## src/rtl/envia_serial.sv

```systemverilog
// envia_serial: 8N1 UART transmitter with a 4-entry byte FIFO.
// Bytes written with TxD_start are queued and shifted out LSB first.
// Back-to-back frames leave no idle gap between stop and start bits.
module envia_serial #(
  parameter int CLKS_PER_BIT = 434
) (
  input  logic       clk,
  input  logic       clr,
  input  logic       TxD_start,
  input  logic [7:0] TxD_data,
  output logic       TxD,
  output logic       TxD_busy,
  output logic       TxD_full,
  output logic       TxD_overflow
);

  localparam int CW = (CLKS_PER_BIT > 1) ? $clog2(CLKS_PER_BIT) : 1;

  typedef enum logic [1:0] {IDLE, START, DATA, STOP} state_t;

  state_t          state_reg, state_next;
  logic [CW-1:0]   baud_reg, baud_next;
  logic [2:0]      bit_reg, bit_next;
  logic [7:0]      shift_reg, shift_next;
  logic [7:0]      fifo_mem [4];
  logic [1:0]      wptr_reg, rptr_reg;
  logic [2:0]      count_reg, count_next;
  logic            txd_next;
  logic            write_en;
  logic            pop;
  logic            baud_tc;

  // A full FIFO is judged on the pre-edge count, so a write that lands on
  // the same edge as a pop is still dropped.
  assign write_en = TxD_start && (count_reg != 3'd4);
  assign baud_tc  = (baud_reg == CW'(CLKS_PER_BIT - 1));

  // FIFO storage: plain write port, no reset needed since count guards reads.
  always_ff @(posedge clk) begin
    if (write_en) begin
      fifo_mem[wptr_reg] <= TxD_data;
    end
  end

  // Next-state logic for the frame sequencer, baud counter and shifter.
  always_comb begin
    state_next = state_reg;
    baud_next  = baud_tc ? '0 : baud_reg + 1'b1;
    bit_next   = bit_reg;
    shift_next = shift_reg;
    pop        = 1'b0;
    case (state_reg)
      IDLE: begin
        baud_next = '0;
        if (count_reg != 3'd0) begin
          pop        = 1'b1;
          shift_next = fifo_mem[rptr_reg];
          bit_next   = 3'd0;
          state_next = START;
        end
      end
      START: begin
        if (baud_tc) begin
          state_next = DATA;
        end
      end
      DATA: begin
        if (baud_tc) begin
          if (bit_reg == 3'd7) begin
            state_next = STOP;
          end else begin
            shift_next = {1'b0, shift_reg[7:1]};
            bit_next   = bit_reg + 3'd1;
          end
        end
      end
      STOP: begin
        if (baud_tc) begin
          if (count_reg != 3'd0) begin
            // Chain straight into the next start bit.
            pop        = 1'b1;
            shift_next = fifo_mem[rptr_reg];
            bit_next   = 3'd0;
            state_next = START;
          end else begin
            state_next = IDLE;
          end
        end
      end
      default: state_next = IDLE;
    endcase
  end

  // FIFO occupancy after this edge's write and pop.
  always_comb begin
    count_next = count_reg;
    case ({write_en, pop})
      2'b10:   count_next = count_reg + 3'd1;
      2'b01:   count_next = count_reg - 3'd1;
      default: count_next = count_reg;
    endcase
  end

  // Line level derived from the next state so TxD comes straight off a flop.
  always_comb begin
    txd_next = 1'b1;
    case (state_next)
      START:   txd_next = 1'b0;
      DATA:    txd_next = shift_next[0];
      default: txd_next = 1'b1;
    endcase
  end

  // State, FIFO pointers and registered status outputs.
  always_ff @(posedge clk or posedge clr) begin
    if (clr) begin
      state_reg    <= IDLE;
      baud_reg     <= '0;
      bit_reg      <= 3'd0;
      shift_reg    <= 8'd0;
      wptr_reg     <= 2'd0;
      rptr_reg     <= 2'd0;
      count_reg    <= 3'd0;
      TxD          <= 1'b1;
      TxD_busy     <= 1'b0;
      TxD_full     <= 1'b0;
      TxD_overflow <= 1'b0;
    end else begin
      state_reg    <= state_next;
      baud_reg     <= baud_next;
      bit_reg      <= bit_next;
      shift_reg    <= shift_next;
      count_reg    <= count_next;
      if (write_en) begin
        wptr_reg <= wptr_reg + 2'd1;
      end
      if (pop) begin
        rptr_reg <= rptr_reg + 2'd1;
      end
      TxD          <= txd_next;
      TxD_busy     <= (count_next != 3'd0) || (state_next != IDLE);
      TxD_full     <= (count_next == 3'd4);
      TxD_overflow <= TxD_overflow | (TxD_start & (count_reg == 3'd4));
    end
  end

endmodule

```

## config.mk

```make
export PLATFORM = asap7
export DESIGN_NAME = envia_serial
export DESIGN_NICKNAME = d
export VERILOG_FILES = /design/src/rtl/envia_serial.sv
export SDC_FILE = /design/constraint.sdc
export NUM_CORES = 1
export LEC_CHECK = 0
export BUFFER_PORTS_ARGS = -buffer_cell BUFx2_ASAP7_75t_R
export CAP_MARGIN = 25
export CORE_UTILIZATION = 40
export CORNER = TC
export CTS_BUF_LIST = BUFx16f_ASAP7_75t_R
export DETAILED_ROUTE_END_ITERATION = 12
export PLACE_DENSITY = 0.61
export SETUP_SLACK_MARGIN = 30.0
export SYNTH_ARGS = -nofsm -noshare
export SYNTH_HDL_FRONTEND = slang
export SYNTH_SLANG_ARGS = --single-unit
```

## constraint.sdc

```tcl
# times in ps, capacitances in fF
create_clock -name clk -period 270 [get_ports clk]
set_input_delay 13.5 -clock clk [delete_from_list [all_inputs] [get_ports clk]]
set_output_delay 13.5 -clock clk [all_outputs]
set_load 1 [all_outputs]
```

* Word-level counts from Yosys, hierarchy flattened
Memories as Yosys holds them, arrays and structs flattened.
Cells that the tools add are included.
** Cells by class
- Add/subtract/negate cells :: 6
- Equality and inequality tests :: 15
- Muxes and demuxes :: 26
- Bitwise logic cells :: 2
- Reduce and logical (&&, ||, !) cells :: 8
** Operators with widths (count)
- 8-bit 2-to-1 mux :: 4
- 8-bit case mux with 3 select lines :: 1
- 9-bit 2-to-1 mux :: 2
- 3-bit 2-to-1 mux :: 4
- 2-bit 2-to-1 mux :: 5
- 9-bit by 1-bit adder with 9-bit output, second input constant :: 1
- 3-bit equality test, second input constant :: 3
- 9-bit equality test, second input constant :: 1
- 3-bit case mux with 3 select lines :: 1
- 3-bit nonzero test :: 3
- 2-bit equality test, second input constant :: 4
- 2-bit case mux with 4 select lines :: 1
- 3-bit by 1-bit adder with 3-bit output, second input constant :: 2
- 2-bit by 1-bit equality test with 1-bit output, second input constant :: 3
- 2-bit != test, second input constant :: 3
- 3-bit case mux with 2 select lines :: 1
- 1-bit 2-to-1 mux :: 5
- 2-bit by 1-bit adder with 2-bit output, second input constant :: 2
- 1-bit case mux with 2 select lines :: 2
- 4-bit AND reduction :: 1
- 3-bit != test, second input constant :: 1
- 3-bit by 1-bit subtractor with 3-bit output, second input constant :: 1
- 2-bit zero test :: 1
- 2-bit nonzero test :: 1
- other kinds (4) :: 4
** Word-level totals
- Flip-flop bits (word level) :: 33
- RAM bits :: 32
- Input port bits :: 11
- Output and inout bits :: 4
- Word-level logic and storage cells :: 70
- Memories :: 1
** Memories
- fifo_mem :: words 4, bits a word 8, read ports 1, clocked after memory_dff 0, wr ports 1, line 25 : logic [7:0] fifo_mem [4];

* Depth between registers and ports, before layout
Gate-level depths: netlist (run 1).
- Depth after elaboration :: 8
- Depth in mapped cells :: 8
- Mapped depth without buffers :: 6

* Least setup slack after synthesis (run 1)
Ideal clock, no wire load.
- Kind :: register -> register
- From :: register baud_reg[0]
- To :: register TxD_full
- Library setup time :: 27.6 ps
- Data arrival time :: 267.2 ps
- Required time :: 242.4 ps
- Slack :: -24.8 ps
- Stages on the path, launching flop included :: 7
- Path buffers :: 0
- Clock period less this slack :: 294.8 ps
- Path through :: DFFASRHQNx1 -> NOR2x1 -> AND4x2 -> AOI22x1 -> OR4x1 -> OR5x1 -> NAND3x1
** On the way
- Longest elaborated chain between the ends :: 6
- Elaborated cells between the ends (all ways) :: 7
- Those cells by class :: 4 x eq/ne; 3 x mux
** RTL lines
- start: declaration :: line 22 : logic [CW-1:0] baud_reg, baud_next;
- start signal: assignment :: line 130 : baud_reg <= baud_next;
- 9-bit equality test * :: line 36 : assign baud_tc = (baud_reg == CW'(CLKS_PER_BIT - 1));
- 1-bit 2-to-1 mux * :: line 78 : if (baud_tc) begin
- 1-bit case mux with 2 select lines * :: line 52 : case (state_reg)
- 2-bit by 1-bit equality test with 1-bit output / 2-bit equality test (equally long branches) :: line 97 : case ({write_en, pop})
- 3-bit case mux with 2 select lines * :: line 97
- 3-bit equality test * :: line 142 : TxD_full <= (count_next == 3'd4);
- end signal: assignment :: line 142
- end: declaration :: line 13 : output logic TxD_full,
Mark *: on every way between the ends. The rest lies on a longest branch, timed or not.
A chain may end at the register's enable or synchronous reset.

* Worst setup path after layout (run 1)
- From :: register baud_reg[0]
- To :: register count_reg[2]
** On the way
- Longest elaborated chain between the ends :: 5
- Elaborated cells between the ends (all ways) :: 6
- Those cells by class :: 3 x eq/ne; 3 x mux
** RTL lines
- 9-bit equality test * :: line 36
- 1-bit 2-to-1 mux * :: line 78
- 1-bit case mux with 2 select lines * :: line 52
- 2-bit by 1-bit equality test with 1-bit output / 2-bit equality test (equally long branches) :: line 97
- 3-bit case mux with 2 select lines * :: line 97
- via count_next[2] :: line 27 : logic [2:0] count_reg, count_next;
- end signal: assignment :: line 133 : count_reg <= count_next;
- end: declaration :: line 27
The timed path passes the listed nets; every way through them passes the cells marked *.

==> flow_summary.json, run 1 <==
{
  "fin_skew_ps": 4.13,
  "drtIter0Drc": 109,
  "detail-route-antenna-nets": 0,
  "grt-ovfl-total": 0,
  "power_frac_seq_pct": 36.6,
  "coreArea_um2": 113,
  "hold_path.class": "input pin to register",
  "vias_per_cell": 6.20,
  "track_usage_pct": 6.67,
  "hold_viol_final": 0,
  "cp_max_fo": 10,
  "path_class": "register to register",
  "setup_ws_ps": -6.37,
  "synth_compound_area_share_pct": 20.4,
  "grt_max_degree": 20,
  "ys_seq_area_share_pct": 47.0,
  "die_w_um": 12.8,
  "synth_adder_area_share_pct": 0,
  "worstMarginPinSlew_ps": 71.7,
  "nets": 439,
  "largest_register_ffs": 32,
  "htree_num_levels": 3,
  "status": "finished with violations",
  "place_ws_ps": -5.06,
  "ys_warn_count": 1,
  "arrival_ps": 316,
  "ctsRootBufferMaster": "BUFx16f",
  "timing.hold.ws_ps": 8.48,
  "routed_wl_um": 858,
  "grt_pass1_wl_um": 1400,
  "yosys.area_share.simple_pct": 22.6,
  "ys_seq_elements": 65,
  "cts_max_path_buffers": 2,
  "cp_data_required_time_ps": 309,
  "avgSynthCellArea_um2": 0.142,
  "diodes": 0,
  "final_common_cell": "AO21x1",
  "wl_per_cell_um": 1.68,
  "dp_hpwl_um": 566,
  "grt_pass1_vias": 3018,
  "peakVddDrop_v": 0.00661,
  "drive_gt1_share_pct": 46.4,
  "ios": 15,
  "vias": 3168,
  "cts.sinks": 65,
  "synthCells": 328,
  "finalSetupViolCount": 10,
  "p_clk_share_pct": 29.2,
  "numCtsBuffers": 9,
  "fillers": 573,
  "p_leak_nw": 56.0,
  "fmax_mhz": 3620,
  "power_switching_share_pct": 29.8,
  "power_density_nw_per_um2": 22000,
  "syn2layout_area_growth_pct": 32.1,
  "drt-pass1-iter-count": 4,
  "min_period_over_period_pct": 102,
  "synth_area_um2": 46.5,
  "max_slew_margin_pct": 77.6,
  "clkSlewWorstSetupHoldPaths_ps": 10,
  "rsz0062_at_grt": "yes",
  "clkLatencyLatePin_ps": 47,
  "final_cell_count_no_fill": 511,
  "die_h_um": 12.8,
  "rows": 39,
  "dieArea_um2": 163,
  "place_congestion": 0.522,
  "worst_setup_path_start_kind": "register",
  "drv_cap": 0,
  "combPwrFrac_pct": 34.2,
  "critical_path.endpoint_type": "register",
  "drv_slew": 0,
  "dp_cells": 469,
  "p_int_mw": 0.950,
  "mostFrequentLayoutCells": "AO21x1 (43), BUFx3 (42), DFFASRHQNx1 (33), TIEHIx1 (33), DFFHQNx1 (32)",
  "violations": "negative setup slack",
  "cts_tree": "built",
  "p_sw_mw": 0.404,
  "synth_comb_area_leader": "simple AND/OR/NAND/NOR gates",
  "drc": 0,
  "fin_crit_ps": 276,
  "io_buffers": 14,
  "synth-xor-area-share_pct": 4.17,
  "start_util_pct": 41.1,
  "yosysUniqueCellTypes": 34
}
## repair_timing
action,4_1_cts,5_1_grt
gates resized for setup,29,10
hold endpoints to repair,55,0
endpoints found under the setup margin,43,52
hold buffers,10,0
gates cloned,3,1
setup buffers,11,1
pin swaps,8,8
## metal layers
metal	track usage (%)	wire (µm)	vias to the layer above	share of wire, %
M2	15.1	358	1779	42
M1	-	-	1274	-
M4	2.21	47	21	5.5
M3	13.4	435	94	51
M6	0	0	0	0
M7	0	0	-	0
M5	2.03	18	0	2.1
## power groups by stage
stage,sequential [mW],combinational (mW),clock (mW)
floorplan,0.472,0.375,0
global placement,0.481,0.386,0
detailed placement,0.481,0.389,0
CTS,0.488,0.446,0.399
global route,0.502,0.486,0.409
finish,0.495,0.463,0.396
## metrics by stage
step | util, % | total power [mW] | setup TNS [ps] | cell area, µm²
6_report | 54.3 | 1.35 | -32.0 | 61.4
5_1_grt | 54.3 | 1.40 | -117 | 61.4
4_1_cts | 53.6 | 1.33 | -8.29 | 60.7
3_5_place_dp | 47.2 | 0.870 | -16.3 | 53.4
3_3_place_gp | 47.2 | 0.867 | -4.43 | 53.4
2_1_floorplan | - | 0.846 | -150 | 49.1
## cells by family after synthesis
logic type,after synthesis
AND/OR/NAND/NOR,116
AO/OA/AOI/OAI,90
flip-flops,65
buffers and inverters,44
XOR/XNOR,12
other,1
## critical path, stage by stage (launching register included)
cell         delay, ps
DFFASRHQNx1         67
NOR2x1              16
AND4x2              43
AOI22x1             15
OR4x1               45
BUFx6f              26
OA21x2              25
OA211x2             31
## worst paths after layout
path	start	endpoint	slack (ps)	depth (start not counted)
worst max-delay path	baud_reg[0]$_DFF_PP0_	count_reg[2]$_DFF_PP0_	-6	7
worst min-delay path	TxD_data[4]	fifo_mem[2][4]$_DFFE_PP_	8	3
worst max register to register	baud_reg[0]$_DFF_PP0_	count_reg[2]$_DFF_PP0_	-6	7
worst min register to register	TxD_overflow$_DFF_PP0_	TxD_overflow$_DFF_PP0_	68	2
max in group asynchronous	clr	TxD$_DFF_PP1_	211	4
min in group asynchronous	clr	wptr_reg[1]$_DFFE_PP0P_	11	4
## cell type report
class / count / area (µm²) / area share, %
tie: 33 / 1.44 / 2.35
clock buffer: 10 / 3.21 / 5.22
multi-input combinational: 220 / 24.4 / 39.7
timing repair buffer: 73 / 6.71 / 10.9
sequential: 65 / 21.8 / 35.6
clock inverter: 6 / 0.408 / 0.665
tap: 78 / 2.27 / 3.70
inverter: 26 / 1.15 / 1.88
## synthesized netlist by cell type
cell,count,area share [%]
XNOR2x2,8,2.8
AOI22x1,1,0.31
XOR2x2,3,1.0
OA211x2,5,1.3
DFFASRHQNx1,33,27
OAI22x1,2,0.63
AOI211x1,1,0.38
OR5x1,1,0.25
DFFHQNx1,32,20
AND5x1,1,0.25
OA222x2,6,2.3
AND3x1,11,2.1
BUFx3,10,1.9
AND3x2,1,0.22
BUFx6f,1,0.31
BUFx2,7,1.1
NAND2x1,24,4.5
INVx1,26,2.4
AO32x1,1,0.25
TIEHIx1,1,0.094
OR3x1,6,1.1
NAND3x1,1,0.34
AO22x1,2,0.56
XNOR2x1,1,0.38
NOR2x1,30,5.6
OR4x1,6,1.3
AND4x2,1,0.25
AND2x2,22,4.1
OR2x2,11,2.1
AND3x4,1,0.44
OA21x2,21,4.6
AO21x1,43,8.1
AO221x1,1,0.31
OAI21x1,7,1.8
No activity file was read; power rests on OpenSTA's default activity.
==> inputs of run 2 (changes only) <==
--- a/config.mk
+++ b/config.mk
@@ -12,6 +12,7 @@
 export CTS_BUF_LIST = BUFx16f_ASAP7_75t_R
 export DETAILED_ROUTE_END_ITERATION = 12
 export PLACE_DENSITY = 0.61
+export REMOVE_ABC_BUFFERS = 1
 export SETUP_SLACK_MARGIN = 30.0
 export SYNTH_ARGS = -nofsm -noshare
 export SYNTH_HDL_FRONTEND = slang
==> run 2 against run 1 <==
The flow still finishes with violations (negative setup slack); sequential power decreased by 2%; first-iteration DRC count decreased by 48%; maximum frequency increased by 1.1%; cell count up 0.98%; non-clock buffer count grew 6; combinational power decreased by 4.8%; largest cell class unchanged; largest power group unchanged.
==> flow_summary.json, run 2 (same netlist as run 1, synthesis figures left out) <==
{
  "cts_max_path_buffers": 2,
  "violations": "negative setup slack",
  "status": "finished with violations",
  "dieArea_um2": 163,
  "coreArea_um2": 113,
  "clkLatencyLatePin_ps": 47,
  "die_h_um": 12.8,
  "htree_num_levels": 3,
  "largest_register_ffs": 32,
  "slowest_stage": "DFFASRHQNx1",
  "drc": 0,
  "fin_skew_ps": 3.32,
  "drive_gt1_share_pct": 44.7,
  "fmax_mhz": 3660,
  "start_util_pct": 41.1,
  "p_leak_nw": 58.4,
  "grt_pass1_vias": 2993,
  "fillers": 577,
  "grt-ovfl-total": 0,
  "grt_pass1_wl_um": 1400,
  "hold_path.class": "input pin to asynchronous set/reset pin",
  "critical_path.endpoint_type": "register",
  "cts.sinks": 65,
  "detail-route-antenna-nets": 0,
  "diodes": 0,
  "vias_per_cell": 6.16,
  "rsz0062_at_grt": "yes",
  "finalSetupViolCount": 9,
  "numCtsBuffers": 9,
  "syn2layout_area_growth_pct": 32.5,
  "hold_viol_final": 0,
  "crit_chain": "NOR2x1, AND4x2, AOI22x1, OR4x1, BUFx6f, OA21x2, OA211x2",
  "place_ws_ps": -13.5,
  "vias": 3178,
  "path_class": "register to register",
  "cp_max_fo": 10,
  "fin_util_pct": 54.5,
  "wl_per_cell_um": 1.68,
  "ios": 15,
  "fin_crit_ps": 273,
  "final_cell_count_no_fill": 516,
  "final_common_cell": "AO21x1",
  "worst_setup_path_start_kind": "register",
  "nets": 444,
  "routed_wl_um": 865,
  "io_buffers": 14,
  "clkSlewWorstSetupHoldPaths_ps": 10,
  "min_period_over_period_pct": 101,
  "cts_tree": "built",
  "timing.hold.ws_ps": 9.99,
  "ctsRootBufferMaster": "BUFx16f",
  "drtIter0Drc": 57,
  "setup_ws_ps": -3.48,
  "cp_data_required_time_ps": 309,
  "drv_cap": 0,
  "dp_hpwl_um": 556,
  "worstMarginPinSlew_ps": 124,
  "slowest_delay_ps": 67,
  "peakVddDrop_v": 0.00670,
  "final.setup.tns_ps": -10.4,
  "drv_slew": 0,
  "power_density_nw_per_um2": 21400,
  "grt_max_degree": 21,
  "mostFrequentLayoutCells": "AO21x1 (43), BUFx3 (41), DFFASRHQNx1 (33), TIEHIx1 (33), DFFHQNx1 (32)",
  "max_slew_margin_pct": 61.3,
  "arrival_ps": 313,
  "dp_cells": 469,
  "track_usage_pct": 6.62,
  "place_congestion": 0.528,
  "rows": 39,
  "drt-pass1-iter-count": 3,
  "die_w_um": 12.8
}
-- run 2: cell types whose count changed in the layout (fill, tap and decap cells not counted), sizes merged --
cell	change
AND2	-1
BUF	+6
-- run 2: routing by layer --
metal,GRT usage [%],wire (µm)
M6,0,0
M5,2.26,19
M4,2.19,43
M2,14.7,352
M3,13.3,450
M7,0,0
-- run 2: report_power, final --
group / switching (mW) / internal (mW) / leakage (nW)
Sequential: 0.0756 / 0.409 / 13.1
Combinational: 0.173 / 0.267 / 39.8
Clock: 0.133 / 0.259 / 5.47
-- run 2: path summary, 6_finish.rpt --
check / endpoint / startpoint / cells past startpoint / slack (ps)
setup reg to reg: count_reg[2]$_DFF_PP0_ / baud_reg[0]$_DFF_PP0_ / 7 / -3
min in group clk: fifo_mem[1][3]$_DFFE_PP_ / TxD_data[3] / 3 / 10
max in group asynchronous: TxD$_DFF_PP1_ / clr / 4 / 161
hold / removal: wptr_reg[0]$_DFFE_PP0P_ / clr / 3 / 10
hold reg to reg: fifo_mem[3][4]$_DFFE_PP_ / fifo_mem[3][4]$_DFFE_PP_ / 2 / 66
setup / recovery: count_reg[2]$_DFF_PP0_ / baud_reg[0]$_DFF_PP0_ / 7 / -3
-- run 2: timing repair --
action                                  in CTS  in global routing
gates cloned                                 1                  2
hold endpoints to repair                    45                  0
setup buffers                               13                  5
hold buffers                                10                  0
pin swaps                                   14                 11
endpoints found under the setup margin      53                 52
resized for setup                           12                 34
-- run 2: final cells by class --
class | count | area, µm² | share of cell area, %
multi-input combinational | 219 | 23.7 | 38.4
tie | 33 | 1.44 | 2.34
sequential | 65 | 21.8 | 35.4
timing repair buffer | 79 | 7.64 | 12.4
clock inverter | 6 | 0.379 | 0.615
inverter | 26 | 1.15 | 1.87
clock buffer | 10 | 3.21 | 5.21
tap | 78 | 2.27 | 3.69
-- run 2: worst max-delay path, delay by kind of cell (launching register included) --
family | cells | cell delay, ps
simple gates | 3 | 100
compound gates | 3 | 72
flops | 1 | 67
buf+inv | 1 | 25
-- run 2: stage by stage --
step / area, µm² / power (mW)
5_1_grt: 61.6 / 1.36
3_5_place_dp: 53.0 / 0.858
6_report: 61.6 / 1.32
3_3_place_gp: 53.0 / 0.856
4_1_cts: 59.2 / 1.26
2_1_floorplan: 46.4 / 0.796
